File: src/rtl/sdram_pkg.sv
// Shared encodings for the SDRAM command scheduler: bus commands, FSM states
// and the address bit that marks a precharge-all.
package sdram_pkg;

    typedef enum logic [2:0] {
        CMD_NOP  = 3'd0,
        CMD_ACT  = 3'd1,
        CMD_RD   = 3'd2,
        CMD_WR   = 3'd3,
        CMD_PRE  = 3'd4,
        CMD_PREA = 3'd5,
        CMD_REF  = 3'd6
    } sdram_cmd_e;

    typedef enum logic [3:0] {
        ST_IDLE     = 4'd0,
        ST_ACT      = 4'd1,
        ST_WAIT_RCD = 4'd2,
        ST_RW       = 4'd3,
        ST_PRE      = 4'd4,
        ST_WAIT_RP  = 4'd5,
        ST_PREA     = 4'd6,
        ST_WAIT_RPA = 4'd7,
        ST_REF      = 4'd8,
        ST_WAIT_RFC = 4'd9
    } sched_state_e;

    // Address bit that distinguishes PREA from a single-bank PRE on the bus.
    localparam int PREA_ADDR_BIT = 10;

    // Largest of three timing values, used to size the shared wait counter.
    function automatic int max3(input int a, input int b, input int c);
        int m;
        m = (a > b) ? a : b;
        return (m > c) ? m : c;
    endfunction

endpackage

File: src/rtl/sdram_refresh_timer.sv
// Free-running refresh interval counter with a sticky pending flag. The flag
// is raised every T_REF cycles and dropped when the scheduler issues REF; a
// tick that lands while the flag is already up is simply absorbed.
module sdram_refresh_timer #(
    parameter int T_REF = 1560
) (
    input  logic clk_i,
    input  logic rst_i,
    input  logic clear_i,
    output logic pending_o
);

    localparam int CW = $clog2(T_REF);
    localparam logic [CW-1:0] RELOAD = CW'(T_REF - 1);

    logic [CW-1:0] cnt_q;
    logic          pending_q;

    // Count down to zero, reload, and latch a refresh request; a new tick wins over a clear.
    always_ff @(posedge clk_i or posedge rst_i) begin
        if (rst_i) begin
            cnt_q     <= RELOAD;
            pending_q <= 1'b0;
        end else if (cnt_q == '0) begin
            cnt_q     <= RELOAD;
            pending_q <= 1'b1;
        end else begin
            cnt_q <= cnt_q - CW'(1);
            if (clear_i) begin
                pending_q <= 1'b0;
            end
        end
    end

    assign pending_o = pending_q;

endmodule

File: src/rtl/sdram_cmd_scheduler.sv
// Single-access SDRAM command sequencer. Tracks the open row of every bank,
// turns one accepted request into PRE/ACT/RD/WR with tRP/tRCD spacing, and
// folds periodic PREA/REF in between accesses. All bus outputs are registered.
module sdram_cmd_scheduler
    import sdram_pkg::*;
#(
    parameter int SDRAM_BANK_WIDTH = 2,
    parameter int SDRAM_ROW_WIDTH  = 13,
    parameter int SDRAM_COL_WIDTH  = 9,
    parameter int T_RCD            = 3,
    parameter int T_RP             = 3,
    parameter int T_RFC            = 9,
    parameter int T_REF            = 1560
) (
    input  logic                        clk_i,
    input  logic                        rst_i,
    input  logic                        req_valid_i,
    output logic                        req_ready_o,
    input  logic                        req_write_i,
    input  logic [SDRAM_BANK_WIDTH-1:0] req_bank_i,
    input  logic [SDRAM_ROW_WIDTH-1:0]  req_row_i,
    input  logic [SDRAM_COL_WIDTH-1:0]  req_col_i,
    output logic                        cmd_valid_o,
    output logic [2:0]                  cmd_o,
    output logic [SDRAM_BANK_WIDTH-1:0] cmd_bank_o,
    output logic [SDRAM_ROW_WIDTH-1:0]  cmd_addr_o,
    output logic                        refresh_pending_o
);

    localparam int NB = 1 << SDRAM_BANK_WIDTH;
    localparam int WW = $clog2(max3(T_RCD, T_RP, T_RFC) + 1);
    localparam logic [WW-1:0] RCD_LD = WW'(T_RCD - 1);
    localparam logic [WW-1:0] RP_LD  = WW'(T_RP - 1);
    localparam logic [WW-1:0] RFC_LD = WW'(T_RFC - 1);
    localparam logic [SDRAM_ROW_WIDTH-1:0] PREA_ADDR = SDRAM_ROW_WIDTH'(1) << PREA_ADDR_BIT;

    sched_state_e                 state_q;
    logic [WW-1:0]                wait_q;
    logic                         ready_q;
    logic                         cmd_valid_q;
    sdram_cmd_e                   cmd_q;
    logic [SDRAM_BANK_WIDTH-1:0]  cmd_bank_q;
    logic [SDRAM_ROW_WIDTH-1:0]   cmd_addr_q;
    logic                         write_q;
    logic [SDRAM_BANK_WIDTH-1:0]  bank_q;
    logic [SDRAM_ROW_WIDTH-1:0]   row_q;
    logic [SDRAM_COL_WIDTH-1:0]   col_q;
    logic [NB-1:0]                row_valid_q;
    logic [SDRAM_ROW_WIDTH-1:0]   row_addr_q [NB];

    logic refresh_pending_s;
    logic ref_clear_s;
    logic req_open_s;
    logic req_hit_s;
    logic any_open_s;

    // The pending flag drops while REF is on the bus.
    assign ref_clear_s = (state_q == ST_REF);

    sdram_refresh_timer #(
        .T_REF (T_REF)
    ) u_refresh_timer (
        .clk_i     (clk_i),
        .rst_i     (rst_i),
        .clear_i   (ref_clear_s),
        .pending_o (refresh_pending_s)
    );

    assign req_open_s  = row_valid_q[req_bank_i];
    assign req_hit_s   = req_open_s && (row_addr_q[req_bank_i] == req_row_i);
    assign any_open_s  = |row_valid_q;

    // Refresh has priority: a pending refresh closes the door to new requests.
    assign req_ready_o       = ready_q && !refresh_pending_s;
    assign cmd_valid_o       = cmd_valid_q;
    assign cmd_o             = cmd_q;
    assign cmd_bank_o        = cmd_bank_q;
    assign cmd_addr_o        = cmd_addr_q;
    assign refresh_pending_o = refresh_pending_s;

    // Scheduler FSM: state names the command on the bus this cycle; bus outputs and the open-row table update together.
    always_ff @(posedge clk_i or posedge rst_i) begin
        if (rst_i) begin
            state_q     <= ST_IDLE;
            wait_q      <= '0;
            ready_q     <= 1'b0;
            cmd_valid_q <= 1'b0;
            cmd_q       <= CMD_NOP;
            cmd_bank_q  <= '0;
            cmd_addr_q  <= '0;
            write_q     <= 1'b0;
            bank_q      <= '0;
            row_q       <= '0;
            col_q       <= '0;
            row_valid_q <= '0;
            for (int i = 0; i < NB; i++) begin
                row_addr_q[i] <= '0;
            end
        end else begin
            cmd_valid_q <= 1'b0;
            cmd_q       <= CMD_NOP;
            cmd_bank_q  <= '0;
            cmd_addr_q  <= '0;
            case (state_q)
                ST_IDLE: begin
                    if (refresh_pending_s) begin
                        ready_q     <= 1'b0;
                        cmd_valid_q <= 1'b1;
                        if (any_open_s) begin
                            state_q     <= ST_PREA;
                            cmd_q       <= CMD_PREA;
                            cmd_addr_q  <= PREA_ADDR;
                            wait_q      <= RP_LD;
                            row_valid_q <= '0;
                        end else begin
                            state_q <= ST_REF;
                            cmd_q   <= CMD_REF;
                            wait_q  <= RFC_LD;
                        end
                    end else if (req_valid_i && ready_q) begin
                        ready_q     <= 1'b0;
                        write_q     <= req_write_i;
                        bank_q      <= req_bank_i;
                        row_q       <= req_row_i;
                        col_q       <= req_col_i;
                        cmd_valid_q <= 1'b1;
                        cmd_bank_q  <= req_bank_i;
                        if (req_hit_s) begin
                            state_q    <= ST_RW;
                            cmd_q      <= req_write_i ? CMD_WR : CMD_RD;
                            cmd_addr_q <= SDRAM_ROW_WIDTH'(req_col_i);
                        end else if (req_open_s) begin
                            state_q                 <= ST_PRE;
                            cmd_q                   <= CMD_PRE;
                            wait_q                  <= RP_LD;
                            row_valid_q[req_bank_i] <= 1'b0;
                        end else begin
                            state_q                 <= ST_ACT;
                            cmd_q                   <= CMD_ACT;
                            cmd_addr_q              <= req_row_i;
                            wait_q                  <= RCD_LD;
                            row_valid_q[req_bank_i] <= 1'b1;
                            row_addr_q[req_bank_i]  <= req_row_i;
                        end
                    end else begin
                        ready_q <= 1'b1;
                    end
                end
                ST_ACT, ST_WAIT_RCD: begin
                    if (wait_q == '0) begin
                        state_q     <= ST_RW;
                        cmd_valid_q <= 1'b1;
                        cmd_q       <= write_q ? CMD_WR : CMD_RD;
                        cmd_bank_q  <= bank_q;
                        cmd_addr_q  <= SDRAM_ROW_WIDTH'(col_q);
                    end else begin
                        state_q <= ST_WAIT_RCD;
                        wait_q  <= wait_q - WW'(1);
                    end
                end
                ST_RW: begin
                    state_q <= ST_IDLE;
                    ready_q <= 1'b1;
                end
                ST_PRE, ST_WAIT_RP: begin
                    if (wait_q == '0) begin
                        state_q             <= ST_ACT;
                        cmd_valid_q         <= 1'b1;
                        cmd_q               <= CMD_ACT;
                        cmd_bank_q          <= bank_q;
                        cmd_addr_q          <= row_q;
                        wait_q              <= RCD_LD;
                        row_valid_q[bank_q] <= 1'b1;
                        row_addr_q[bank_q]  <= row_q;
                    end else begin
                        state_q <= ST_WAIT_RP;
                        wait_q  <= wait_q - WW'(1);
                    end
                end
                ST_PREA, ST_WAIT_RPA: begin
                    if (wait_q == '0) begin
                        state_q     <= ST_REF;
                        cmd_valid_q <= 1'b1;
                        cmd_q       <= CMD_REF;
                        wait_q      <= RFC_LD;
                    end else begin
                        state_q <= ST_WAIT_RPA;
                        wait_q  <= wait_q - WW'(1);
                    end
                end
                ST_REF, ST_WAIT_RFC: begin
                    if (wait_q == '0) begin
                        state_q <= ST_IDLE;
                        ready_q <= 1'b1;
                    end else begin
                        state_q <= ST_WAIT_RFC;
                        wait_q  <= wait_q - WW'(1);
                    end
                end
                default: begin
                    state_q <= ST_IDLE;
                    ready_q <= 1'b0;
                end
            endcase
        end
    end

endmodule

File: config.mk
export PLATFORM = ihp-sg13g2
export DESIGN_NAME = sdram_cmd_scheduler
export DESIGN_NICKNAME = d
export VERILOG_FILES = /design/src/rtl/sdram_pkg.sv /design/src/rtl/sdram_refresh_timer.sv /design/src/rtl/sdram_cmd_scheduler.sv
export SDC_FILE = /design/constraint.sdc
export NUM_CORES = 1
export LEC_CHECK = 0
export BUFFER_PORTS_ARGS = -buffer_cell sg13g2_buf_4
export CAP_MARGIN = 10
export CORE_ASPECT_RATIO = 1.5
export CORE_UTILIZATION = 40
export DETAILED_ROUTE_END_ITERATION = 10
export PLACE_DENSITY = 0.63
export SLEW_MARGIN = 20
export SYNTH_ARGS = -nofsm -noshare
export SYNTH_HDL_FRONTEND = slang
export SYNTH_SLANG_ARGS = --single-unit
File: constraint.sdc
create_clock -name clk_i -period 2.3 [get_ports clk_i]
set_input_delay 0 -clock clk_i [delete_from_list [all_inputs] [get_ports clk_i]]
set_output_delay 0 -clock clk_i [all_outputs]
set_load 0.1 [all_outputs]
==> results.sh, run 1 <==
export IMPL_status="complete, but fails checks"
export IMPL_violations="max-fanout violations"
export IMPL_finalWorstSetupSlack_ns=0.2116
export IMPL_fin_util_pct=49.86
export IMPL_ys_warn_count=1
export IMPL_antenna_found_initial=0
export IMPL_drv_fanout=1
export IMPL_metal4_usage_pct=0.4882
export IMPL_diodes=0
export IMPL_rows=54
export IMPL_crit_required_ns=2.54
export IMPL_crit_chain="nor4_2 > nand2b_2 > nor2_1 > buf_2 > buf_2 > buf_1 > nand2_1 > o21ai_1 > dlygate4sd3_1"
export IMPL_path_clk_slew_ns=0.02
export IMPL_slew_headroom_pct=76.34
export IMPL_crit_start="state_q[1]$_DFFE_PP0P_"
export IMPL_place_congestion=0.5041
export IMPL_fp_dieH_um=242.8
export IMPL_reg2reg_from="state_q[1]$_DFFE_PP0P_"
export IMPL_slew_violations=0
export IMPL_vias=5690
export IMPL_numPortBuffers=48
export IMPL_drtIter0Drc=635
export IMPL_core_area_um2=28220
export IMPL_h_tree_depth=5
export IMPL_rsz0062_at_grt="false"
export IMPL_preCtsSetupSlack_ns=0.3751
export IMPL_worstSetupPathType="reg2reg"
export IMPL_grt_first_pass_wirelength_um=39570
export IMPL_critPathMaxFanout=8
export IMPL_use_metal2_pct=23.13
export IMPL_synth_cell_types=34
export IMPL_path_common_cell="buf_2"
export IMPL_cap_violations=0
export IMPL_synth_top_area_share_pct=51.47
export IMPL_viasPerCell=7.230
export IMPL_clock_sinks=121
export IMPL_top_usage_layer="Metal2"
export IMPL_synth_nets=676
export IMPL_hold_class="in2reg"
export IMPL_start_kind="register"
export IMPL_tns_ns=0
export IMPL_dp_hpwl_um=18630
export IMPL_arrival_ns=2.33
export IMPL_grt_max_degree=17
export IMPL_syn_inst=648
export IMPL_vdd_drop_max_uv=8004
export IMPL_synthToLayoutAreaGrowth_pct=22.15
export IMPL_path_delay_family="buffers and inverters"
export IMPL_syn_avg_cell_area_um2=17.78
export IMPL_grt_usage_pct=8.214
export IMPL_taps=0
export IMPL_cts_buffers=49
export IMPL_clock_path_buffers=3
export IMPL_start_util_pct=40.82
export IMPL_power_density_nw_per_um2=651.6
export IMPL_pin_count=49
export IMPL_use_metal3_pct=10.87
export IMPL_insertion_delay_ns=0.37
export IMPL_grt_pass1_vias=5702
export IMPL_min_period_over_period_pct=90.80
export IMPL_multiInputGateArea_um2=4754
export IMPL_fillers=1573
export IMPL_hold_viol=0
export IMPL_dieWidth_um=173.6
export IMPL_overflow=0
export IMPL_die_area_um2=42150
export IMPL_end_kind="register"
export IMPL_setup_violations=0
export IMPL_drt_total_wl_um=25130
export IMPL_synth_area_top_cells="dfrbpq_1 51%, o21ai_1 7.5%, a22oi_1 5.8%"
export IMPL_cts_root_buffer="buf_8"
export IMPL_p_leak_nw=994.1
export IMPL_drc=0
export IMPL_synth_ff_type="dfrbpq_1"
export IMPL_fin_crit_ns=2.088
export IMPL_synth_seq_cells=121
export IMPL_dr_pass1_iters=6
export IMPL_tritoncts="done"
export IMPL_antenna_left=0
export IMPL_cts_setup_buffers=0
export IMPL_hold_start="req_bank_i[1]"
export IMPL_wire_per_inst_um=31.93
export IMPL_post_synth_top_count_cell="dfrbpq_1"
export IMPL_synth_common_cells="121 x dfrbpq_1, 95 x o21ai_1, 85 x nand2_1"
export IMPL_seq_area_frac_synth_pct=51.47
export IMPL_num_nets_final=810
export IMPL_yosys_area_top_type="dfrbpq_1"
export IMPL_drive_gt1_share_pct=15.12
export IMPL_seq_area_um2=5928
export IMPL_crit_path_top_delay_cell="dlygate4sd3_1"
export IMPL_critPathBufInv=4
export IMPL_cp_slowest_stage_delay_ns=0.40
export IMPL_tightest_slew_ns=0.5933
export IMPL_fmax_ghz=0.4788
export IMPL_skew_ns=0.009790
export IMPL_syn_cell_area_um2=11520
-- metrics by stage --
stage	instance area [µm²]	std cells	hold slack, ns	power [mW]
floorplan	11520	648	0.1092	5.683
global route	14070	787	0.05139	9.545
finish	14070	787	0.05729	9.168
detailed placement	12070	704	0.1841	6.221
CTS	14050	787	0.02912	9.162
global placement	12070	704	0.1827	6.164
-- worst paths after layout --
| kind | slack, ns | to | cells past startpoint |
|---|---|---|---|
| setup / recovery | 0.21 | cmd_addr_o[6]$_DFF_PP0_ | 9 |
| hold / removal | 0.06 | bank_q[1]$_DFFE_PP0P_ | 4 |
| setup reg to reg | 0.21 | cmd_addr_o[6]$_DFF_PP0_ | 9 |
| hold reg to reg | 0.28 | u_refresh_timer.cnt_q[1]$_DFF_PP1_ | 1 |
| max in group asynchronous | 1.20 | row_addr_q[42]$_DFFE_PP0P_ | 6 |
| min in group asynchronous | 0.36 | u_refresh_timer.cnt_q[2]$_DFF_PP1_ | 3 |
-- layout by cell type, fill, tap and decap left out, drive strengths merged --
master       instances
and3                 1
nand3b               2
mux2                14
o21ai               95
or4                  4
buf                172
a22oi               62
a221oi              12
nor2                23
nor2b                5
nor4                11
dfrbpq             121
a21oi               16
nand2b               5
or2                  7
xor2                 5
inv                 34
nand4                5
xnor2               16
mux4                14
and2                13
nor3                14
nand3               15
a21o                 8
dlygate4sd3         27
nand2               86
-- power breakdown --
| part | switching (mW) | internal, mW | total, mW |
|---|---|---|---|
| clock network | 0.820 | 2.07 | 2.89 |
| registers | 0.404 | 3.88 | 4.28 |
| logic | 1.23 | 0.766 | 2.00 |
-- layer usage --
metal   share of wire, %  routed length (µm)
Metal2                55               13730
Metal3                38                9671
Metal4               6.8                1701
Metal5              0.10                  26
-- cells by family after synthesis --
logic type / after synthesis / share of synthesized area [%]
and+or+nand+nor: 191 / 14.65
muxes: 28 / 6.837
DFF: 121 / 51.47
buffers and inverters: 94 / 7.420
AOI/OAI and AO/OA: 193 / 16.98
xor gates and xnor gates: 21 / 2.647
-- sequential cells by signal, indices dropped and copies added, names as in the netlist --
signal and cells:
bank_q 2, cmd_addr_o 13, cmd_bank_o 2, cmd_o 3
cmd_valid_o 1, col_q 9, ready_q 1, row_addr_q 52
row_q 13, row_valid_q 4, state_q 4, u_refresh_timer.cnt_q 11
u_refresh_timer.pending_o 1, wait_q 4, write_q 1
-- timing repair --
item / 4_1_cts / 5_1_grt
endpoints found under the hold margin: 93 / 0
hold buffers: 27 / 0
gates resized for setup: 0 / 2
setup endpoints to repair: 0 / 2
-- cell type report --
type | count | share of cell area, %
Clock buffer | 49 | 10.69
Clock inverter | 7 | 0.2708
Inverter | 27 | 1.044
Multi-Input combinational cell | 433 | 33.78
Sequential cell | 121 | 42.13
Timing Repair Buffer | 150 | 12.08
-- tightest hold or removal path, cell delays in order --
cell and delay (ns):
buf_4 0.08, buf_1 0.16, nand2_1 0.09, o21ai_1 0.05
No activity file was read; power rests on OpenSTA's default activity.
==> inputs of run 2 (changes only) <==
Settings changed: BUFFER_PORTS_ARGS -buffer_cell sg13g2_buf_4 to -buffer_cell sg13g2_buf_2.
==> run 2 against run 1 <==
Net effect:
- the run still ends with max-fanout violations unresolved
- wire length up 3.2%
- critical path type unchanged
- register-to-register slack better by 0.17 ns
- flip-flop and latch count unchanged
- sequential share of layout area up 0.97 points
- non-clock buffer count down 3
- maximum frequency up 9.0%
- utilization down 1.1 points
- combinational power down 3%
==> results.sh, run 2 (synthesized netlist as in run 1, its figures left out) <==
export IMPL_status="complete, but fails checks"
export IMPL_violations="max-fanout violations"
export IMPL_largest_reg_flops=52
export IMPL_placed_area_um2=11800
export IMPL_drv_fanout=1
export IMPL_grt_first_pass_wirelength_um=40050
export IMPL_crit_chain="or4_1 > nor3_2 > or2_1 > o21ai_1 > buf_1 > nand2_1 > o21ai_1"
export IMPL_final_common_cell="dfrbpq_1"
export IMPL_synthToLayoutAreaGrowth_pct=19.39
export IMPL_rsz0062_at_grt="false"
export IMPL_antenna_found_initial=0
export IMPL_start_util_pct=40.82
export IMPL_wl_metal2_um=14720
export IMPL_rows=54
export IMPL_skew_ns=0.01014
export IMPL_cap_violations=0
export IMPL_path_common_cell="o21ai_1"
export IMPL_grt_pass1_vias=5523
export IMPL_drive_gt1_share_pct=14.92
export IMPL_final_cell_area_um2=13750
export IMPL_fin_util_pct=48.74
export IMPL_tritoncts="done"
export IMPL_viasPerCell=7.237
export IMPL_clock_sinks=121
export IMPL_tightest_slew_ns=0.5280
export IMPL_diodes=0
export IMPL_cts_buffers=49
export IMPL_drtIter0Drc=472
export IMPL_end_kind="register"
export IMPL_dr_wl_metal3_um=9614
export IMPL_path_delay_family="simple AND/OR/NAND/NOR gates"
export IMPL_fin_crit_ns=1.916
export IMPL_crit_path_top_delay_cell="or4_1"
export IMPL_cts_hold_buf=25
export IMPL_h_tree_depth=5
export IMPL_dieWidth_um=173.6
export IMPL_cts_root_buffer="buf_8"
export IMPL_vias=5674
export IMPL_fmax_ghz=0.5220
export IMPL_min_period_over_period_pct=83.28
export IMPL_die_area_um2=42150
export IMPL_cp_slowest_stage_delay_ns=0.34
export IMPL_rr_worst_depth=7
export IMPL_slew_violations=0
export IMPL_insertion_delay_ns=0.37
export IMPL_clock_path_buffers=3
export IMPL_whs_ns=0.08712
export IMPL_grt_max_degree=17
export IMPL_drt_total_wl_um=25930
export IMPL_finalWorstSetupSlack_ns=0.3845
export IMPL_hold_class="in2reg"
export IMPL_slew_headroom_pct=78.94
export IMPL_worstSetupPathType="reg2reg"
export IMPL_hold_viol=0
export IMPL_place_inst=703
export IMPL_wire_per_inst_um=33.08
export IMPL_multiInputGateArea_um2=4737
export IMPL_dp_hpwl_um=18930
export IMPL_regMostFlops="row_addr_q"
export IMPL_start_kind="register"
export IMPL_crit_required_ns=2.54
export IMPL_preCtsSetupSlack_ns=0.4398
export IMPL_taps=0
export IMPL_cp_depth=7
export IMPL_critPathMaxFanout=7
export IMPL_numPortBuffers=48
export IMPL_final_cell_mix="121 x dfrbpq_1, 95 x o21ai_1, 85 x nand2_1, 67 x buf_1, 62 x a22oi_1"
export IMPL_overflow=0
export IMPL_seq_area_um2=5928
export IMPL_metal4_length_um=1591
export IMPL_p_leak_nw=995.6
export IMPL_dr_pass1_iters=5
export IMPL_fp_dieH_um=242.8
export IMPL_fillers=1626
export IMPL_drc=0
export IMPL_num_nets_final=807
export IMPL_whs_path_depth=4
export IMPL_arrival_ns=2.15
export IMPL_pin_count=49
export IMPL_vdd_drop_max_uv=5801
export IMPL_core_area_um2=28220
export IMPL_antenna_left=0
export IMPL_cts_resized_gates=0
export IMPL_instances_no_fill=784
export IMPL_setup_violations=0
export IMPL_place_congestion=0.5027
export IMPL_critPathBufInv=1
export IMPL_cts_setup_buffers=0
export IMPL_power_density_nw_per_um2=664.6
export IMPL_path_clk_slew_ns=0.02
export IMPL_tns_ns=0
export IMPL_p_total_mw=9.140
export IMPL_grt_usage_pct=8.396
==> run 2: changes by cell type in the layout (fill, tap and decap cells not counted), sizes merged <==
cell	delta
buf	-1
dlygate4sd3	-2
==> run 2: final cells by class <==
type                            count  area share (%)
Timing Repair Buffer              147           10.17
Sequential cell                   121           43.10
Inverter                           27           1.069
Multi-Input combinational cell    433           34.45
Clock inverter                      7          0.2770
Clock buffer                       49           10.94
==> run 2: path summary, 6_finish.rpt <==
path | startpoint | to | slack (ns)
worst max-delay path | wait_q[1]$_DFFE_PP0P_ | row_addr_q[46]$_DFFE_PP0P_ | 0.38
min in group asynchronous | rst_i | u_refresh_timer.cnt_q[2]$_DFF_PP1_ | 0.34
max in group asynchronous | rst_i | row_q[6]$_DFFE_PP0P_ | 1.21
worst min register to register | u_refresh_timer.cnt_q[0]$_DFF_PP1_ | u_refresh_timer.cnt_q[0]$_DFF_PP1_ | 0.28
worst min-delay path | req_bank_i[0] | bank_q[0]$_DFFE_PP0P_ | 0.09
worst max register to register | wait_q[1]$_DFFE_PP0P_ | row_addr_q[46]$_DFFE_PP0P_ | 0.38
==> run 2: metal layers <==
layer	vias to the layer above	GRT usage, %	part of all wire, %
Metal1	2685	-	-
Metal2	2717	24.29	57
Metal3	270	10.75	37
Metal4	2	0.3255	6.1
Metal5	-	0	0.015
==> run 2: report_power, final <==
group | total, mW | switching (mW) | internal, mW
Sequential | 4.29 | 0.407 | 3.88
Combinational | 1.95 | 1.24 | 0.711
Clock | 2.91 | 0.839 | 2.07
==> run 2: worst reg2reg max path, stage delays in order (launching register included) <==
cell and delay (ns):
dfrbpq_1 0.21, or4_1 0.34, nor3_2 0.32, or2_1 0.25, o21ai_1 0.30, buf_1 0.23, nand2_1 0.08, o21ai_1 0.05
==> inputs of run 3 (changes only) <==
Settings changed: ABC_AREA set to 1.
Clock period 2.3 ns to 1.55 ns, I/O delays scaled along.
==> run 3 against run 2 <==
Net effect:
- the run still ends with max-fanout violations unresolved
- sequential power up 45%
- maximum frequency up 33%
- synthesized area up 3.4%
- hold slack worse by 0.065 ns
==> results.sh, run 3 <==
export IMPL_drv_fanout=1
export IMPL_largest_reg_flops=52
export IMPL_violations="max-fanout violations"
export IMPL_p_clk_share_pct=31.7
export IMPL_min_period_over_period_pct=92.97
export IMPL_numPortBuffers=48
export IMPL_path_clk_slew_ns=0.02
export IMPL_core_area_um2=29240
export IMPL_drc=0
export IMPL_p_seq_share_pct=46.0
export IMPL_hold_class="in2reg"
export IMPL_fin_crit_ns=1.441
export IMPL_num_nets_final=997
export IMPL_slew_violations=0
export IMPL_antenna_left=0
export IMPL_cts_buffers=49
export IMPL_tightest_slew_ns=0.2401
export IMPL_whs_ns=0.02186
export IMPL_synthToLayoutAreaGrowth_pct=22.61
export IMPL_grt_usage_pct=8.365
export IMPL_dp_hpwl_um=20130
export IMPL_synth_nets=825
export IMPL_rsz0062_at_grt="true"
export IMPL_power_density_nw_per_um2=929.3
export IMPL_slew_headroom_pct=90.42
export IMPL_setup_violations=0
export IMPL_arrival_ns=1.67
export IMPL_p_leak_nw=1008
export IMPL_start_util_pct=40.76
export IMPL_combinationalPowerShare_pct=22.3
export IMPL_pin_count=49
export IMPL_drive_gt1_share_pct=18.07
export IMPL_critPathMaxFanout=8
export IMPL_grt_max_degree=17
export IMPL_taps=0
export IMPL_wire_per_inst_um=27.41
export IMPL_fmax_ghz=0.6939
export IMPL_post_synth_top_count_cell="nand2_1"
export IMPL_antenna_found_initial=0
export IMPL_ys_warn_count=1
export IMPL_final_common_cell="nand2_1"
export IMPL_insertion_delay_ns=0.37
export IMPL_drt_total_wl_um=26700
export IMPL_synth_common_cells="180 x nand2_1, 121 x dfrbpq_1, 84 x o21ai_1"
export IMPL_crit_required_ns=1.78
export IMPL_final_cell_mix="179 x nand2_1, 121 x dfrbpq_1, 84 x o21ai_1, 71 x inv_1, 69 x buf_2"
export IMPL_end_kind="register"
export IMPL_dr_pass1_iters=4
export IMPL_syn_inst=797
export IMPL_viasPerCell=6.339
export IMPL_p_sw_share_pct=27.90
export IMPL_worstSetupPathType="reg2reg"
export IMPL_yosys_area_top_type="dfrbpq_1"
export IMPL_syn_avg_cell_area_um2=14.95
export IMPL_p_switching_mw=3.789
export IMPL_drtIter0Drc=389
export IMPL_fin_util_pct=49.97
export IMPL_cap_violations=0
export IMPL_start_kind="register"
export IMPL_clock_path_buffers=3
export IMPL_vias=6174
export IMPL_synth_seq_cells=121
export IMPL_status="complete, but fails checks"
export IMPL_place_congestion=0.4916
export IMPL_tns_ns=0
export IMPL_synth_area_top_cells="dfrbpq_1 50%, nand2_1 11%, o21ai_1 6.4%"
export IMPL_h_tree_depth=5
export IMPL_synth_ff_type="dfrbpq_1"
export IMPL_vdd_drop_max_uv=13250
export IMPL_seq_area_frac_synth_pct=49.75
export IMPL_p_total_mw=13.58
export IMPL_intPower_mw=9.789
export IMPL_overflow=0
export IMPL_skew_ns=0.008994
export IMPL_regMostFlops="row_addr_q"
export IMPL_clock_sinks=121
export IMPL_tritoncts="done"
export IMPL_syn_cell_area_um2=11920
export IMPL_synth_top_area_share_pct=49.75
export IMPL_grt_first_pass_wirelength_um=40960
export IMPL_dieWidth_um=175.9
export IMPL_cts_root_buffer="buf_8"
export IMPL_placed_area_um2=12610
export IMPL_diodes=0
export IMPL_die_area_um2=43350
export IMPL_synth_cell_types=30
export IMPL_grt_pass1_vias=6046
export IMPL_rows=55
export IMPL_hold_viol=0
export IMPL_final_cell_area_um2=14610
export IMPL_fp_dieH_um=246.4
-- run 3: power groups by stage --
stage	logic [mW]	clock network [mW]	registers, mW
final	3.03	4.31	6.24
after floorplan	1.73	0	6.62
after detailed placement	2.96	0	6.27
after global routing	3.33	4.49	6.34
after global placement	2.94	0	6.27
after CTS	3.02	4.33	6.25
-- run 3: worst max-delay path, cell delays in order (launching register included) --
cell,delay (ns)
dfrbpq_1,0.22
inv_1,0.07
nand2_1,0.06
buf_8,0.09
inv_2,0.08
nor2_1,0.10
buf_1,0.22
buf_1,0.25
a22oi_1,0.12
o21ai_1,0.10
-- run 3: area by class of cell --
cell class | count | area (µm²)
fillers | 1708 | 14630
repair buffers | 169 | 1745
inverters | 77 | 446.3
clock inverters | 7 | 38.10
flip-flops and latches | 121 | 5928
multi-input cells | 551 | 4950
clock buffers | 49 | 1504
-- run 3: worst paths after layout --
check	start	to	slack [ns]	cells past startpoint
max in group asynchronous	rst_i	row_addr_q[33]$_DFFE_PP0P_	0.71	5
min in group asynchronous	rst_i	cmd_addr_o[3]$_DFF_PP0_	0.30	3
worst max-delay path	state_q[1]$_DFFE_PP0P_	row_addr_q[4]$_DFFE_PP0P_	0.11	9
worst min-delay path	req_bank_i[1]	bank_q[1]$_DFFE_PP0P_	0.02	4
worst min register to register	u_refresh_timer.cnt_q[0]$_DFF_PP1_	u_refresh_timer.cnt_q[0]$_DFF_PP1_	0.26	1
worst max register to register	state_q[1]$_DFFE_PP0P_	row_addr_q[4]$_DFFE_PP0P_	0.11	9
-- run 3: per-layer routing --
metal / wire length, µm / vias to the layer above / track usage, % / part of all wire (%)
Metal1: - / 3103 / - / -
Metal2: 14050 / 2784 / 22.52 / 53
Metal5: 15 / - / 0 / 0.056
Metal3: 10570 / 283 / 11.78 / 40
Metal4: 2065 / 4 / 0.3070 / 7.7
-- run 3: kinds of logic (layout without fill, tap and decap cells) --
family | after synthesis | in the layout | synth area share [%]
compound gates | 175 | 175 | 14.80
xor+xnor | 12 | 12 | 1.462
mux | 4 | 4 | 0.6091
flops | 121 | 121 | 49.75
buf+inv | 125 | 302 | 8.832
simple gates | 360 | 360 | 24.55
-- run 3: metrics by stage --
stage / cells / setup slack, ns
after floorplan: 797 / 0.06885
after global placement: 891 / -0.01643
after detailed placement: 891 / -0.03778
after CTS: 973 / 0.08450
after global routing: 974 / -0.004771
final: 974 / 0.1090
-- run 3: timing repair --
| item | 4_1_cts | 5_1_grt |
|---|---|---|
| gates resized for setup | 0 | 5 |
| endpoints found under the hold margin | 93 | 0 |
| hold buffers | 26 | 0 |
| setup buffers | 0 | 2 |
| endpoints found under the setup margin | 0 | 29 |
